===== src/rtl/vga_sram_arbiter_if.sv =====
// SRAM pin bundle between the VGA frame-buffer arbiter and the pad ring.
// Master drives address/strobes/data; slave returns read data.
interface vga_sram_arbiter_if #(
  parameter int ADDR_W = 18
);
  logic [ADDR_W-1:0] sram_addr;
  logic              sram_we_n;
  logic              sram_oe_n;
  logic              sram_ub_n;
  logic              sram_lb_n;
  logic [15:0]       sram_dq_out;
  logic              sram_dq_oe;
  logic [15:0]       sram_dq_in;

  modport master (
    output sram_addr, sram_we_n, sram_oe_n,
    output sram_ub_n, sram_lb_n,
    output sram_dq_out, sram_dq_oe,
    input  sram_dq_in
  );

  modport slave (
    input  sram_addr, sram_we_n, sram_oe_n,
    input  sram_ub_n, sram_lb_n,
    input  sram_dq_out, sram_dq_oe,
    output sram_dq_in
  );
endinterface


===== src/rtl/vga_sram_arbiter.sv =====
// VGA frame SRAM arbiter: display reads win, buffered writes drain in window.
// Optional stall/drop counters are enabled by VGA_ARB_STATS_EN.
module vga_sram_arbiter #(
  parameter int H_RES      = 800,
  parameter int V_RES      = 600,
  parameter int ADDR_W     = 18,
  parameter int FIFO_DEPTH = 4
) (
  input  logic       clk,
  input  logic       rst_n,
  input  logic       disp_active,
  input  logic       wr_window,
  input  logic       disp_rd,
  input  logic [9:0] disp_x,
  input  logic [9:0] disp_y,
  output logic [7:0] disp_rdata,
  output logic       disp_rvalid,
  input  logic       wr_req,
  input  logic [9:0] wr_x,
  input  logic [9:0] wr_y,
  input  logic [7:0] wr_data,
  output logic       wr_ready,
  vga_sram_arbiter_if.master sram,
  output logic       err_collision
`ifdef VGA_ARB_STATS_EN
  ,
  output logic [15:0] wr_stall_cnt,
  output logic [7:0]  wr_drop_cnt
`endif
);

  localparam int PW = $clog2(FIFO_DEPTH);

  typedef struct packed {
    logic [ADDR_W-1:0] word;
    logic              lane;
    logic [7:0]        data;
    logic              oor;
  } entry_t;

  typedef enum logic [2:0] {
    IDLE, RD, WR_SETUP, WR_PULSE, WR_HOLD
  } state_t;

  function automatic logic [18:0] pix_idx(
    input logic [9:0] x,
    input logic [9:0] y
  );
    return 19'(y) * 19'(H_RES) + 19'(x);
  endfunction

  function automatic logic out_rng(
    input logic [9:0] x,
    input logic [9:0] y
  );
    return (x >= 10'(H_RES)) || (y >= 10'(V_RES));
  endfunction

  state_t state, state_d;

  logic [18:0] rd_idx, wr_idx;
  logic        rd_go, in_wr;
  logic        ld_rd, ld_wr, pop, push;
  logic        full, empty;
  logic [PW:0] wptr, rptr;
  entry_t      fifo_q [FIFO_DEPTH];
  entry_t      head;

  logic [ADDR_W-1:0] addr_q;
  logic [15:0]       dq_q;
  logic              lane_q;
  logic              p1_v, p1_zero, p1_lane;
  logic              oe_n, we_n, ub_n, lb_n;

  assign rd_idx = pix_idx(disp_x, disp_y);
  assign wr_idx = pix_idx(wr_x, wr_y);
  assign rd_go  = disp_rd && disp_active;
  assign in_wr  = (state == WR_SETUP) ||
                  (state == WR_PULSE) ||
                  (state == WR_HOLD);

  assign empty = (wptr == rptr);
  assign full  = (wptr[PW] != rptr[PW]) &&
                 (wptr[PW-1:0] == rptr[PW-1:0]);
  assign wr_ready = !full;
  assign push  = wr_req && wr_ready;
  assign head  = fifo_q[rptr[PW-1:0]];

  always_ff @(posedge clk or negedge rst_n) begin
    if (!rst_n) begin
      wptr <= '0;
      rptr <= '0;
      for (int i = 0; i < FIFO_DEPTH; i++)
        fifo_q[i] <= '0;
    end else begin
      if (push) begin
        fifo_q[wptr[PW-1:0]] <= '{
          word: wr_idx[ADDR_W:1],
          lane: wr_idx[0],
          data: wr_data,
          oor:  out_rng(wr_x, wr_y)
        };
        wptr <= wptr + 1'b1;
      end
      if (pop)
        rptr <= rptr + 1'b1;
    end
  end

  // Strobes decode straight from state so reset releases them at once
  always_comb begin
    state_d = state;
    ld_rd   = 1'b0;
    ld_wr   = 1'b0;
    pop     = 1'b0;
    oe_n    = 1'b1;
    we_n    = 1'b1;
    ub_n    = 1'b1;
    lb_n    = 1'b1;
    unique case (state)
      IDLE: begin
        if (rd_go) begin
          state_d = RD;
          ld_rd   = 1'b1;
        end else if (!empty && wr_window && !disp_active) begin
          if (head.oor) begin
            pop = 1'b1;
          end else begin
            state_d = WR_SETUP;
            ld_wr   = 1'b1;
          end
        end
      end
      RD: begin
        oe_n = 1'b0;
        ub_n = 1'b0;
        lb_n = 1'b0;
        if (rd_go) begin
          ld_rd = 1'b1;
        end else begin
          state_d = IDLE;
        end
      end
      WR_SETUP: begin
        ub_n    = !lane_q;
        lb_n    = lane_q;
        state_d = WR_PULSE;
      end
      WR_PULSE: begin
        we_n    = 1'b0;
        ub_n    = !lane_q;
        lb_n    = lane_q;
        state_d = WR_HOLD;
      end
      WR_HOLD: begin
        ub_n    = !lane_q;
        lb_n    = lane_q;
        pop     = 1'b1;
        state_d = IDLE;
      end
      default: state_d = IDLE;
    endcase
  end

  always_ff @(posedge clk or negedge rst_n) begin
    if (!rst_n) begin
      state         <= IDLE;
      addr_q        <= '0;
      dq_q          <= '0;
      lane_q        <= 1'b0;
      p1_v          <= 1'b0;
      p1_zero       <= 1'b0;
      p1_lane       <= 1'b0;
      disp_rvalid   <= 1'b0;
      disp_rdata    <= '0;
      err_collision <= 1'b0;
    end else begin
      state <= state_d;
      if (ld_rd)
        addr_q <= rd_idx[ADDR_W:1];
      if (ld_wr) begin
        addr_q <= head.word;
        lane_q <= head.lane;
        dq_q   <= head.lane ? {head.data, 8'h00}
                            : {8'h00, head.data};
      end
      p1_v        <= rd_go;
      p1_zero     <= out_rng(disp_x, disp_y) || in_wr;
      p1_lane     <= rd_idx[0];
      disp_rvalid <= p1_v;
      if (p1_v)
        disp_rdata <= p1_zero ? 8'h00 :
                      p1_lane ? sram.sram_dq_in[15:8]
                              : sram.sram_dq_in[7:0];
      if (rd_go && in_wr)
        err_collision <= 1'b1;
    end
  end

  assign sram.sram_addr   = addr_q;
  assign sram.sram_we_n   = we_n;
  assign sram.sram_oe_n   = oe_n;
  assign sram.sram_ub_n   = ub_n;
  assign sram.sram_lb_n   = lb_n;
  assign sram.sram_dq_out = dq_q;
  assign sram.sram_dq_oe  = in_wr;

`ifdef VGA_ARB_STATS_EN
  always_ff @(posedge clk or negedge rst_n) begin
    if (!rst_n) begin
      wr_stall_cnt <= '0;
      wr_drop_cnt  <= '0;
    end else begin
      if (wr_req && !wr_ready && (wr_stall_cnt != 16'hFFFF))
        wr_stall_cnt <= wr_stall_cnt + 16'd1;
      if (pop && head.oor && (wr_drop_cnt != 8'hFF))
        wr_drop_cnt <= wr_drop_cnt + 8'd1;
    end
  end
`endif

endmodule


===== src/flat_wrapper.sv =====
// flat-port wrapper written by rule: the top's interface ports become plain ports
module vga_sram_arbiter_flat 
#(
  parameter int H_RES      = 800,
  parameter int V_RES      = 600,
  parameter int ADDR_W     = 18,
  parameter int FIFO_DEPTH = 4
)
  (clk, rst_n, disp_active, wr_window, disp_rd, disp_x, disp_y, disp_rdata, disp_rvalid, wr_req, wr_x, wr_y, wr_data, wr_ready, err_collision, sram_sram_addr, sram_sram_we_n, sram_sram_oe_n, sram_sram_ub_n, sram_sram_lb_n, sram_sram_dq_out, sram_sram_dq_oe, sram_sram_dq_in);
  vga_sram_arbiter_if #(.ADDR_W(ADDR_W)) sram_i ();
  input  logic clk;
  input  logic rst_n;
  input  logic disp_active;
  input  logic wr_window;
  input  logic disp_rd;
  input  logic [9:0] disp_x;
  input  logic [9:0] disp_y;
  output logic [7:0] disp_rdata;
  output logic disp_rvalid;
  input  logic wr_req;
  input  logic [9:0] wr_x;
  input  logic [9:0] wr_y;
  input  logic [7:0] wr_data;
  output logic wr_ready;
  output logic err_collision;
  output wire logic [$bits(sram_i.sram_addr)-1:0] sram_sram_addr;
  output wire logic [$bits(sram_i.sram_we_n)-1:0] sram_sram_we_n;
  output wire logic [$bits(sram_i.sram_oe_n)-1:0] sram_sram_oe_n;
  output wire logic [$bits(sram_i.sram_ub_n)-1:0] sram_sram_ub_n;
  output wire logic [$bits(sram_i.sram_lb_n)-1:0] sram_sram_lb_n;
  output wire logic [$bits(sram_i.sram_dq_out)-1:0] sram_sram_dq_out;
  output wire logic [$bits(sram_i.sram_dq_oe)-1:0] sram_sram_dq_oe;
  input wire logic [$bits(sram_i.sram_dq_in)-1:0] sram_sram_dq_in;
  assign sram_sram_addr = sram_i.sram_addr;
  assign sram_sram_we_n = sram_i.sram_we_n;
  assign sram_sram_oe_n = sram_i.sram_oe_n;
  assign sram_sram_ub_n = sram_i.sram_ub_n;
  assign sram_sram_lb_n = sram_i.sram_lb_n;
  assign sram_sram_dq_out = sram_i.sram_dq_out;
  assign sram_sram_dq_oe = sram_i.sram_dq_oe;
  assign sram_i.sram_dq_in = sram_sram_dq_in;
  vga_sram_arbiter #(.H_RES(H_RES), .V_RES(V_RES), .ADDR_W(ADDR_W), .FIFO_DEPTH(FIFO_DEPTH)) u_core (.clk(clk), .rst_n(rst_n), .disp_active(disp_active), .wr_window(wr_window), .disp_rd(disp_rd), .disp_x(disp_x), .disp_y(disp_y), .disp_rdata(disp_rdata), .disp_rvalid(disp_rvalid), .wr_req(wr_req), .wr_x(wr_x), .wr_y(wr_y), .wr_data(wr_data), .wr_ready(wr_ready), .sram(sram_i), .err_collision(err_collision));
endmodule

===== config.mk =====
export PLATFORM = ihp-sg13g2
export DESIGN_NAME = vga_sram_arbiter_flat
export DESIGN_NICKNAME = d
export VERILOG_FILES = /design/src/rtl/vga_sram_arbiter_if.sv /design/src/rtl/vga_sram_arbiter.sv /design/src/flat_wrapper.sv
export SDC_FILE = /design/constraint.sdc
export NUM_CORES = 1
export LEC_CHECK = 0
export ABC_AREA = 1
export ABC_CLOCK_PERIOD_IN_PS = 2700
export BUFFER_PORTS_ARGS = -buffer_cell sg13g2_buf_2
export CAP_MARGIN = 40
export CORE_AREA = 18 18 314 170
export DETAILED_ROUTE_END_ITERATION = 16
export DIE_AREA = 0 0 332 188
export HOLD_SLACK_MARGIN = 0.08
export PLACE_DENSITY_LB_ADDON = 0.08
export SYNTH_ARGS = -nofsm -noshare
export SYNTH_HDL_FRONTEND = slang
export SYNTH_SLANG_ARGS = --single-unit

===== constraint.sdc =====
create_clock -name clk -period 2.7 [get_ports clk]
set_input_delay 0.405 -clock clk [delete_from_list [all_inputs] [get_ports clk]]
set_output_delay 0.405 -clock clk [all_outputs]
set_load 0.1 [all_outputs]

# Word level (Yosys, flattened, before mapping)
# Cells that the tools add are included.
# word_totals
regBits	169
word_cells	104
# classes
addsub	4
n_mul	2
order_cmp	7
n_eq_ne	10
mux	30
bitwise	2
reduce_logical	21
# ops
op	n
bitwise mux 112 bit	1
two-way mux 28 bit	3
binary-select mux 28 bit (select 2 bit)	1
demux 28 bit (select 2 bit)	1
>= comparator 10 bit (second input constant)	4
adder 19 x 10 -> 19 bit	2
two-way mux 18 bit	2
multiplier 10 x 5 -> 14 bit (second input constant)	2
two-way mux 16 bit	1
two-way mux 8 bit	2
two-way mux 3 bit	4
case mux 3 bit (4 select lines)	1
two-way mux 1 bit	11
logical AND 1 bit	7
adder 3 x 1 -> 3 bit (second input constant)	2
equality test 3 x 2 -> 1 bit (second input constant)	2
>= comparator 3 bit (second input constant)	2
inverter 2 -> 3 bit	2
case mux 1 bit (2 select lines)	3
logical OR 1 bit	5
logical NOT 1 bit	4
equality test 3 x 1 -> 1 bit (second input constant)	1
equality test 3 bit	1
equality test 3 bit (second input constant)	1
other kinds (11)	11

# Logic depth before layout (Yosys ltp)
# Gate-level depths: netlist (run 1).
# logic_depth
ltp_word	9
depth_mapped	24
depth_no_buf	23

# Worst setup path after synthesis (run 1)
# Ideal clock, no wire load.
# synth_path
path_kind	register -> register
start	register u_core.wptr[0]
end	register u_core.fifo_q[81] (netlist name)
arrival_ns	1.942
slack_ns	0.629
stages_incl_launch_ff	12
n_path_buf	3
period_less_slack_ns	2.071
cell_sequence	dfrbpq_1 -> buf_1 -> xnor2_1 -> nand3_1 -> nand2_1 -> inv_1 -> nand3_1 -> buf_1 -> inv_1 -> buf_1 -> nor2_1 -> a21oi_1
# synth_via
word_cells_on_any_way	11
# synth_rtl
element	line	text
start: declaration	vga_sram_arbiter.sv:65	logic [PW:0] wptr, rptr;
start signal: assignment	vga_sram_arbiter.sv:103	wptr <= wptr + 1'b1;
equality test 2 bit	vga_sram_arbiter.sv:84	(wptr[PW-1:0] == rptr[PW-1:0]);
logical AND 1 bit	vga_sram_arbiter.sv:83	assign full = (wptr[PW] != rptr[PW]) &&
logical NOT 1 bit	vga_sram_arbiter.sv:85	assign wr_ready = !full;
named net wr_ready	flat_wrapper.sv:24	output logic wr_ready;
logical AND 1 bit	vga_sram_arbiter.sv:86	assign push = wr_req && wr_ready;
end signal: indexed assignment	vga_sram_arbiter.sv:97	fifo_q[wptr[PW-1:0]] <= '{
end: declaration	vga_sram_arbiter.sv:66	entry_t fifo_q [FIFO_DEPTH];
# The timed path passes the listed nets, and every way through them passes these cells.
# A chain may end at the register's enable or synchronous reset.

# Worst setup path after layout (run 1)
# layout_path
start	register u_core.rptr[1]
end	register u_core.addr_q[14], in the netlist u_core.sram.sram_addr[14]
# layout_via
elab_chain_len	9
word_cells_on_any_way	14
# layout_lines
element	line	text
start: declaration	vga_sram_arbiter.sv:65	
start signal: assignment	vga_sram_arbiter.sv:106	rptr <= rptr + 1'b1;
inverter 2 -> 3 bit (implied by the code)	vga_sram_arbiter.sv:87	assign head = fifo_q[rptr[PW-1:0]];
binary-select mux 28 bit (select 2 bit)	vga_sram_arbiter.sv:87	
two-way mux 28 bit (implied by the code) (2 in series)	vga_sram_arbiter.sv:87	
two-way mux 1 bit	vga_sram_arbiter.sv:126	if (head.oor) begin
two-way mux 1 bit	vga_sram_arbiter.sv:125	end else if (!empty && wr_window && !disp_active) begin
two-way mux 1 bit	vga_sram_arbiter.sv:122	if (rd_go) begin
two-way mux 1 bit	vga_sram_arbiter.sv:120	unique case (state)
two-way mux 18 bit or nonzero test 2 bit (tied branches)	-	
end signal: assignment	vga_sram_arbiter.sv:180	addr_q <= rd_idx[ADDR_W:1];
end signal: assignment	vga_sram_arbiter.sv:182	addr_q <= head.word;
end: declaration	vga_sram_arbiter.sv:69	logic [ADDR_W-1:0] addr_q;
# Several ways; a longest one is shown, not always the timed one. The select of a mux whose other input is x is not followed.

==> results of run 1 <==
## cell type report
type	instances	area, µm²
Fill cell	2634	22800
Timing Repair Buffer	217	1820
Clock inverter	9	49.0
Clock buffer	49	2220
Multi-Input combinational cell	820	7690
Sequential cell	169	8280
Inverter	129	711
## routing by layer
layer / up-vias / share of wire [%]
Metal1: 4425 / -
Metal2: 3803 / 52
Metal3: 52 / 47
Metal4: 0 / 0.69
Metal5: - / 0
## cells by family (layout without fill, tap and decap cells)
logic type      count (synthesis)  in the layout  share of synthesized area [%]
simple gates                  413            413                           19.0
compound gates                315            315                           17.3
buf+inv                       201            404                           7.96
flops                         169            169                           47.7
xor+xnor                       76             76                           6.36
mux                            16             16                           1.67
## worst max-delay path by stage
stage	start	end	slack (ns)
2_1_floorplan	u_core.wptr[0]	u_core.fifo_q[81]	0.63
3_3_place_gp	wr_y[0]	u_core.fifo_q[26]	0.43
3_5_place_dp	wr_y[0]	u_core.fifo_q[26]	0.43
4_1_cts	u_core.rptr[1]	u_core.sram.sram_addr[14]	0.54
5_1_grt	u_core.rptr[1]	u_core.sram.sram_addr[7]	0.28
6_report	u_core.rptr[1]	u_core.sram.sram_addr[14]	0.68
## stage by stage
| stage | util, % | power, mW | setup WS [ns] |
|---|---|---|---|
| floorplan | - | 8.17 | 0.629 |
| global route | 47.6 | 13.6 | 0.276 |
| CTS | 47.6 | 13.0 | 0.544 |
| detailed placement | 42.4 | 9.34 | 0.429 |
| finish | 47.6 | 12.9 | 0.676 |
| global placement | 42.4 | 9.30 | 0.434 |
## flip-flops by register name, summed over array words and instances (netlist names)
register	cells
u_core.disp_rdata	8
u_core.disp_rvalid	1
u_core.err_collision	1
u_core.fifo_q	112
u_core.lane_q	1
u_core.p1_lane	1
u_core.p1_v	1
u_core.p1_zero	1
u_core.rptr	3
u_core.sram.sram_addr	18
u_core.sram.sram_dq_out	16
u_core.state	3
u_core.wptr	3
## power groups by stage
stage	combinational [mW]	sequential, mW	clock [mW]
floorplan	2.11	6.06	0
global placement	3.96	5.34	0
detailed placement	3.99	5.35	0
CTS	4.01	5.33	3.65
global route	4.41	5.41	3.77
finish	3.96	5.33	3.62
## worst max-delay path: stages (launching register included)
cell	delay (ns)
dfrbpq_1	0.32
inv_1	0.16
o21ai_1	0.06
a21oi_1	0.05
a221oi_1	0.24
nand2_1	0.14
nor2_1	0.09
inv_1	0.12
nand2_1	0.18
inv_1	0.16
buf_1	0.16
a21oi_1	0.10
o21ai_1	0.07
o21ai_1	0.04
## layout by cell type (no fill, tap or decap), types with 3 or more instances in the layout
cell      count
a21oi_1     159
a221oi_1     20
a22oi_1      14
buf_1        92
buf_16       49
buf_2       123
dfrbpq_1    169
inv_1       135
mux2_1       16
nand2_1     165
nand2_2      10
nand2b_1     20
nand3_1      40
nand3b_1      7
nand4_1       3
nor2_1      126
nor2_2        5
nor2b_1      12
nor3_1       11
o21ai_1     119
or2_1         9
xnor2_1      52
xor2_1       24
==> results.yml, run 1 <==
yosys:
  syn_area_mm2: 0.0173
  synth_most_common_cell: "dfrbpq_1"
  ys.flop_type: "dfrbpq_1"
  syn_nets: 1260
  ys_ff_latch: 169
  syn_area_per_cell_um2: 14.6
  syn_inst: 1190
  seq_area_frac_synth_pct: 47.7
  netlist_top_cells_count: "dfrbpq_1 (169), nand2_1 (165), a21oi_1 (159)"
  synth_warnings: 1
  ys_top_cells_by_area: "dfrbpq_1 (48%), a21oi_1 (8.3%), nand2_1 (6.9%)"
  synthDistinctLibCells: 32
  yosysTopAreaCell: "dfrbpq_1"
  synth_top_area_share_pct: 47.7
cells_and_area:
  diodes: 0
  drive_gt1_share_pct: 14.0
  area_delta_synth_final_pct: 19.7
  fin_cells: 1393
  nNetsFinal: 1456
  fin_area_mm2: 0.0208
setup_path:
  crit_arrival_ns: 2.18
  r2r-start: "u_core.rptr[1]"
  path_max_fanout: 8
  critPathRequiredTime_ns: 2.86
  r2r_slack_ns: 0.68
  reg2reg_depth: 13
  crit_type: "reg2reg"
  cp-end-kind: "register"
  startpoint_type: "register"
  rr_endpoint: "u_core.sram.sram_addr[14]"
global_routing:
  grt-ovfl-total: 0
  grt_pass1_vias: 8953
  grtUsagemetal2_pct: 18.0
  antenna_found_initial: 0
  top_usage_layer: "Metal2"
  grtUsagemetal4_pct: 0
  grt_max_degree: 17
  grt_pass1_wl_mm: 57.7
  grt_usage_pct: 7.74
  use_metal3_pct: 13.4
sta:
  maxSlewViolCount: 0
  tightest_slew_ns: 0.390
  hold_ws_ns: 0.205
  relSlewSlack_pct: 84.4
  final.min_clock_period_ns: 2.02
  fin_setup_tns_ns: 0
  fanout_violations: 1
  max_freq_mhz: 494
  setup_viol: 0
  fin_crit_sh_pct: 75.0
  rsz0062_at_grt: "no"
  finalHoldViolations: 0
  skew_ns: 0.00644
outcome:
  failed_checks: "fanout limit"
  status: "finished, violations left"
route:
  dr_total_vias: 8280
  drc_errors: 0
  ant_nets: 0
  viasPerCell: 5.94
  wl_metal3_mm: 17.3
  wirelength_mm: 36.6
  dr.pass1.iters: 4
  wl_metal2_mm: 19.0
  first_iter_violations: 301
  wire_per_inst_um: 26.3
  wl_metal4_um: 254
power:
  pwr-share-seq_pct: 41.3
  switching_share_pct: 32.3
  power_density_mw_per_mm2: 622
  switching_power_mw: 4.17
  comb_power_share_pct: 30.7
  power_leakage_nw: 1550
  irDropWorstVdd_uv: 11600
  p_clk_share_pct: 28.1
  p_int_mw: 8.74
floorplan:
  core_mm2: 0.0436
  pin_count: 120
  die_height_um: 188
  initial_core_util_pct: 39.8
  die_w_um: 332
  tapcell.inserted: 0
  rows: 39
  die_area_mm2: 0.0624
min_path:
  hold_depth: 1
  worstHoldStart: "disp_x[0]"
  min_to: "u_core.p1_lane"
  min_path_type: "in2reg"
clock_network:
  clockRootBuffer: "buf_16"
  clkTransAtPathRegs_ns: 0.02
  post-cts-setup-buffers: 0
  cts_resized: 0
  cts.hold.buffers_added: 0
  tritoncts: "done"
  cts_buffer_depth: 3
  cts_sinks: 169
  clk_latency_ns: 0.29
  h-tree-depth: 5
  numCtsBuffers: 49
placed_design:
  port_buffers: 119
  post-dp-hpwl_mm: 29.1
  gp_congestion: 0.507
  dpl-instance-area_mm2: 0.0185
  dp.cells: 1335
run:
  maxCapViolCount: 0
No activity file was read; power rests on OpenSTA's default activity.
==> run 2: changes to the inputs <==
ABC_AREA = 0   (was 1)
ABC_CLOCK_PERIOD_IN_PS = 1700   (was 2700)
CORE_AREA = 18 18 329 177   (was 18 18 314 170)
DIE_AREA = 0 0 347 195   (was 0 0 332 188)
clock period = 1.7 ns   (was 2.7 ns; I/O delays follow)
==> results.yml, run 2 <==
outcome:
  status: "finished, violations left"
  failed_checks: "fanout limit, setup timing"
cells_and_area:
  fill_cells: 2695
  diodes: 0
  fin_area_mm2: 0.0257
  final_common_cell: "buf_1"
  top_register: "u_core.fifo_q"
  fin_cells: 1650
  area_delta_synth_final_pct: 34.5
  final_cell_mix: "buf_1 (321), dfrbpq_1 (169), o21ai_1 (164)"
  nNetsFinal: 1713
  drive_gt1_share_pct: 19.3
  largest_register_ffs: 112
sta:
  max_freq_mhz: 543
  fin_crit_sh_pct: 108
  worst_slack_ns: -0.142
  final.min_clock_period_ns: 1.84
  tightest_slew_ns: 0.386
  relSlewSlack_pct: 84.6
  fanout_violations: 1
  skew_ns: 0.0142
  rsz0062_at_grt: "yes"
  maxSlewViolCount: 0
  fin_setup_tns_ns: -1.74
  setup_viol: 16
  finalHoldViolations: 0
route:
  wl_metal2_mm: 23.5
  wirelength_mm: 43.1
  drc_errors: 0
  wire_per_inst_um: 26.1
  wl_metal3_mm: 18.7
  routed.top_layer: "Metal4"
  dr_total_vias: 9753
  viasPerCell: 5.91
  first_iter_violations: 456
  ant_nets: 0
  dr.pass1.iters: 4
  wl_metal4_um: 872
setup_path:
  crit_type: "in2reg"
  crit_arrival_ns: 2.01
  cpPeakStageDelay_ns: 0.20
  path_max_fanout: 6
  critical-path-top-delay-family: "compound AO/OA/AOI/OAI gates"
  startpoint_type: "primary input"
  critPathSlowestCell: "mux2_1"
  cpMostUsedCell: "o21ai_1"
  cp.depth: 16
  crit_buf_inv: 6
  reg2reg_depth: 12
  crit_chain: "buf_16 > buf_8 > buf_16 > nand2b_1 > o21ai_1 > a22oi_1 > buf_2 > o21ai_1 > o21ai_1 > buf_1 > nor4_2 > mux2_1 > a221oi_1 > xnor2_1 > buf_2 > o21ai_1"
  critPathRequiredTime_ns: 1.87
  cp-end-kind: "register"
power:
  switching_power_mw: 6.35
  power_density_mw_per_mm2: 830
  p_int_mw: 15.0
  comb_power_share_pct: 33.5
  irDropWorstVdd_uv: 34300
  power_leakage_nw: 1600
  switching_share_pct: 29.7
  pwr-share-seq_pct: 39.5
  p_clk_share_pct: 27.0
placed_design:
  dpl-instance-area_mm2: 0.0220
  post-dp-hpwl_mm: 33.2
  dp_slack_ns: -0.545
  gp_congestion: 0.496
  dp.cells: 1524
  port_buffers: 119
yosys:
  synth_most_common_cell: "dfrbpq_1"
  syn_inst: 1162
  ys_top_cells_by_area: "dfrbpq_1 (43%), o21ai_1 (7.8%), mux2_1 (6.4%)"
  ys_ff_latch: 169
  syn_area_per_cell_um2: 16.5
  syn_area_mm2: 0.0191
  seq_area_frac_synth_pct: 43.3
  synthDistinctLibCells: 34
  synth_warnings: 1
  yosysTopAreaCell: "dfrbpq_1"
  netlist_top_cells_count: "dfrbpq_1 (169), o21ai_1 (164), nand2_1 (132)"
  syn_nets: 1232
  ys.flop_type: "dfrbpq_1"
  synth_top_area_share_pct: 43.3
clock_network:
  clk_latency_ns: 0.29
  numCtsBuffers: 49
  clkTransAtPathRegs_ns: 0.02
  cts_buffer_depth: 3
  clockRootBuffer: "buf_16"
  h-tree-depth: 5
  cts_sinks: 169
  tritoncts: "done"
global_routing:
  grt_pass1_wl_mm: 66.6
  antenna_found_initial: 0
  grt_max_degree: 17
  grt_usage_pct: 8.11
  grt_pass1_vias: 10100
  grt-ovfl-total: 0
floorplan:
  die_area_mm2: 0.0677
  pin_count: 120
  core_mm2: 0.0481
  die_w_um: 347
  initial_core_util_pct: 39.7
  die_height_um: 195
  tapcell.inserted: 0
  rows: 41
min_path:
  hold_depth: 2
  min_path_type: "in2reg"
run:
  maxCapViolCount: 0
run 2: changes by cell type in the layout (fill, tap and decap cells not counted), sizes merged, moves of 42 or more:
cell | before | now
mux2 | 16 | 67
nor2 | 131 | 64
a21oi | 160 | 67
nand2 | 175 | 133
inv | 138 | 50
o21ai | 119 | 164
buf | 266 | 580
run 2: path summary, 6_finish.rpt:
kind | from | end | slack (ns)
worst max-delay path | wr_y[4] | u_core.fifo_q[82] | -0.14
worst min-delay path | wr_data[7] | u_core.fifo_q[64] | 0.17
worst max register to register | u_core.rptr[1] | u_core.fifo_q[55] | 0.14
worst min register to register | u_core.sram.sram_dq_out[7] | u_core.sram.sram_dq_out[7] | 0.28
max in group asynchronous | rst_n | u_core.fifo_q[59] | 0.90
min in group asynchronous | rst_n | u_core.fifo_q[71] | 0.25
run 2: logic make-up after synthesis:
kind of cell    synth area share (%)
buf+inv                         6.88
flops                           43.3
mux                             11.9
compound gates                  14.4
xor+xnor                        6.38
simple gates                    17.1
run 2: repair_timing:
| item | 4_1_cts | 5_1_grt |
|---|---|---|
| setup buffers | 43 | 26 |
| hold buffers | 1 | 0 |
| resized for setup | 62 | 63 |
| hold endpoints to repair | 1 | 0 |
| setup endpoints to repair | 21 | 60 |
| pin swaps | 32 | 55 |
run 2: metrics by stage:
step | hold WS [ns] | util, % | total power, mW
finish | 0.175 | 53.4 | 21.3
global route | 0.108 | 53.4 | 22.3
CTS | 0.145 | 52.1 | 21.3
detailed placement | 0.275 | 45.6 | 15.4
global placement | 0.271 | 45.6 | 15.3
floorplan | 0.191 | - | 13.4
run 2: area by class of cell:
cell class	count	area, µm²	share of cell area (%)
flip-flops and latches	169	8280	32.2
repair buffers	532	5120	19.9
clock inverters	9	49.0	0.191
clock buffers	49	2220	8.64
inverters	41	241	0.939
multi-input cells	850	9800	38.1
run 2: power groups by stage:
stage / sequential, mW / combinational (mW) / clock (mW)
6_report: 8.43 / 7.14 / 5.77
2_1_floorplan: 9.44 / 3.96 / 0
5_1_grt: 8.56 / 7.74 / 6.00
3_3_place_gp: 8.44 / 6.82 / 0
3_5_place_dp: 8.48 / 6.87 / 0
4_1_cts: 8.44 / 7.04 / 5.80
run 2: layer usage:
layer / vias up / GRT usage [%]
Metal4: 0 / 0.100
Metal5: - / 0
Metal2: 4449 / 20.2
Metal1: 5163 / -
Metal3: 141 / 12.9
==> run 3: changes to the inputs <==
--- a/config.mk
+++ b/config.mk
@@ -10,4 +10,6 @@
 export BUFFER_PORTS_ARGS = -buffer_cell sg13g2_buf_2
 export CAP_MARGIN = 40
+export CELL_PAD_IN_SITES_DETAIL_PLACEMENT = 1
+export CELL_PAD_IN_SITES_GLOBAL_PLACEMENT = 1
 export CORE_AREA = 18 18 329 177
 export DETAILED_ROUTE_END_ITERATION = 16
==> constraint.sdc (replaced) <==
create_clock -name clk -period 1.7 [get_ports clk]
set_input_delay 0.17 -clock clk [delete_from_list [all_inputs] [get_ports clk]]
set_output_delay 0.17 -clock clk [all_outputs]
set_load 0.1 [all_outputs]
==> results.yml, run 3 (same netlist as run 2, synthesis figures left out) <==
cells_and_area:
  top_register: "u_core.fifo_q"
  final_common_cell: "buf_1"
  largest_register_ffs: 112
  fin_area_mm2: 0.0252
  area_delta_synth_final_pct: 31.7
  drive_gt1_share_pct: 18.5
  nNetsFinal: 1677
  diodes: 0
  final_cell_mix: "buf_1 (277), buf_2 (173), dfrbpq_1 (169)"
power:
  p_clk_share_pct: 26.9
  pwr-share-seq_pct: 39.5
  power_density_mw_per_mm2: 848
  comb_power_share_pct: 33.5
  finalPower_mw: 21.4
  p_int_mw: 14.9
  power_leakage_nw: 1470
  switching_power_mw: 6.43
  irDropWorstVdd_uv: 17800
  switching_share_pct: 30.1
global_routing:
  grt_pass1_vias: 10500
  grt_max_degree: 17
  grt_usage_pct: 8.65
  antenna_found_initial: 0
  grt_pass1_wl_mm: 71.1
  grt-ovfl-total: 0
run:
  maxCapViolCount: 0
clock_network:
  cts_buffer_depth: 3
  numCtsBuffers: 49
  clk_latency_ns: 0.29
  clkTransAtPathRegs_ns: 0.02
  clockRootBuffer: "buf_16"
  h-tree-depth: 5
  cts_sinks: 169
  tritoncts: "done"
outcome:
  failed_checks: "fanout limit"
  status: "finished, violations left"
floorplan:
  tapcell.inserted: 0
  die_area_mm2: 0.0677
  pin_count: 120
  die_height_um: 195
  core_mm2: 0.0481
  initial_core_util_pct: 39.7
  die_w_um: 347
  rows: 41
sta:
  skew_ns: 0.0107
  setup_viol: 0
  rsz0062_at_grt: "yes"
  max_freq_mhz: 588
  relSlewSlack_pct: 81.6
  finalHoldViolations: 0
  maxSlewViolCount: 0
  fin_crit_sh_pct: 100
  tightest_slew_ns: 0.461
  fanout_violations: 1
  final.min_clock_period_ns: 1.70
placed_design:
  port_buffers: 119
  dpl-instance-area_mm2: 0.0219
  post-dp-hpwl_mm: 36.0
  gp_congestion: 0.493
setup_path:
  critical-path-top-delay-family: "buffers and inverters"
  critPathSlowestCell: "mux2_1"
  path_max_fanout: 8
  r2r-start: "u_core.rptr[1]"
  cpMostUsedCell: "buf_1"
  rr_endpoint: "u_core.fifo_q[54]"
  crit_chain: "buf_16 > nand2b_2 > buf_1 > buf_1 > a21oi_1 > buf_1 > nor2_2 > buf_1 > nand3_1 > o21ai_1 > buf_1 > nor4_2 > mux2_1 > a221oi_1 > xnor2_1 > buf_2 > o21ai_1"
  critPathRequiredTime_ns: 1.86
  r2r_slack_ns: 0.12
  crit_start: "wr_y[4]"
  reg2reg_depth: 9
  crit_buf_inv: 7
  cpPeakStageDelay_ns: 0.20
  crit_arrival_ns: 1.86
  crit_type: "in2reg"
  startpoint_type: "primary input"
  cp-end-kind: "register"
route:
  wire_per_inst_um: 28.5
  ant_nets: 0
  dr.pass1.iters: 4
  dr_total_vias: 9854
  viasPerCell: 6.11
  wirelength_mm: 46.0
  drc_errors: 0
  first_iter_violations: 476
min_path:
  worstHoldStart: "wr_data[0]"
  hold_depth: 2
  min_to: "u_core.fifo_q[85]"
  min_path_type: "in2reg"
==> run 3: cell types whose count changed in the layout (fill, tap and decap cells not counted), moves of 4 or more <==
cell / before / now
buf_1: 321 / 277
buf_16: 61 / 57
buf_2: 158 / 173
buf_4: 16 / 10
buf_8: 24 / 19
dlygate4sd3_1: 1 / 9
inv_1: 42 / 48
inv_2: 7 / 2
nor2_1: 55 / 60
nor2_2: 9 / 4
==> run 3: power groups by stage <==
stage | Sequential (mW) | Combinational (mW) | Clock, mW
2_1_floorplan | 9.44 | 3.95 | 0
3_3_place_gp | 8.43 | 6.86 | 0
3_5_place_dp | 8.48 | 7.00 | 0
4_1_cts | 8.46 | 7.08 | 5.79
5_1_grt | 8.57 | 7.76 | 5.97
6_report | 8.45 | 7.16 | 5.76
==> run 3: layout make-up <==
| type | count | area, µm² |
|---|---|---|
| Sequential cell | 169 | 8280 |
| Clock inverter | 9 | 49.0 |
| Timing Repair Buffer | 496 | 4680 |
| Fill cell | 3246 | 22900 |
| Inverter | 41 | 227 |
| Clock buffer | 49 | 2220 |
| Multi-Input combinational cell | 850 | 9730 |
==> run 3: per-layer routing <==
layer / wire length (µm) / global-route usage, % / vias to the layer above
Metal5: 0 / 0 / -
Metal4: 370 / 0 / 0
Metal3: 19100 / 13.2 / 69
Metal2: 26500 / 22.4 / 4696
Metal1: - / - / 5089
==> run 3: metrics by stage <==
| step | hold slack [ns] | util [%] | std cells | setup WS, ns | TNS (ns) |
|---|---|---|---|---|---|
| 4_1_cts | 0.0826 | 50.5 | 1576 | 0.0000859 | 0 |
| 3_5_place_dp | 0.261 | 45.5 | 1510 | -0.387 | -8.54 |
| 5_1_grt | 0.0878 | 52.3 | 1614 | -0.129 | -0.883 |
| 3_3_place_gp | 0.261 | 45.5 | 1510 | -0.308 | -6.26 |
| 2_1_floorplan | 0.191 | - | 1162 | -0.170 | -0.679 |
| 6_report | 0.109 | 52.3 | 1614 | 0.000731 | 0 |
==> run 3: repair_timing <==
action / CTS / global route
endpoints found under the setup margin: 13 / 47
gates resized for setup: 6 / 77
endpoints found under the hold margin: 18 / 2
pin swaps: 9 / 57
setup buffers: 1 / 36
hold buffers: 7 / 2
==> run 3: worst max path at each step <==
| stage | end | slack, ns | cells past startpoint |
|---|---|---|---|
| after floorplan | u_core.fifo_q[26] | -0.17 | 12 |
| after CTS | u_core.fifo_q[26] | 0.00009 | 14 |
| final | u_core.fifo_q[26] | 0.0007 | 17 |
| after global routing | u_core.fifo_q[83] | -0.13 | 16 |
| after global placement | u_core.fifo_q[83] | -0.31 | 14 |
| after detailed placement | u_core.fifo_q[83] | -0.39 | 14 |
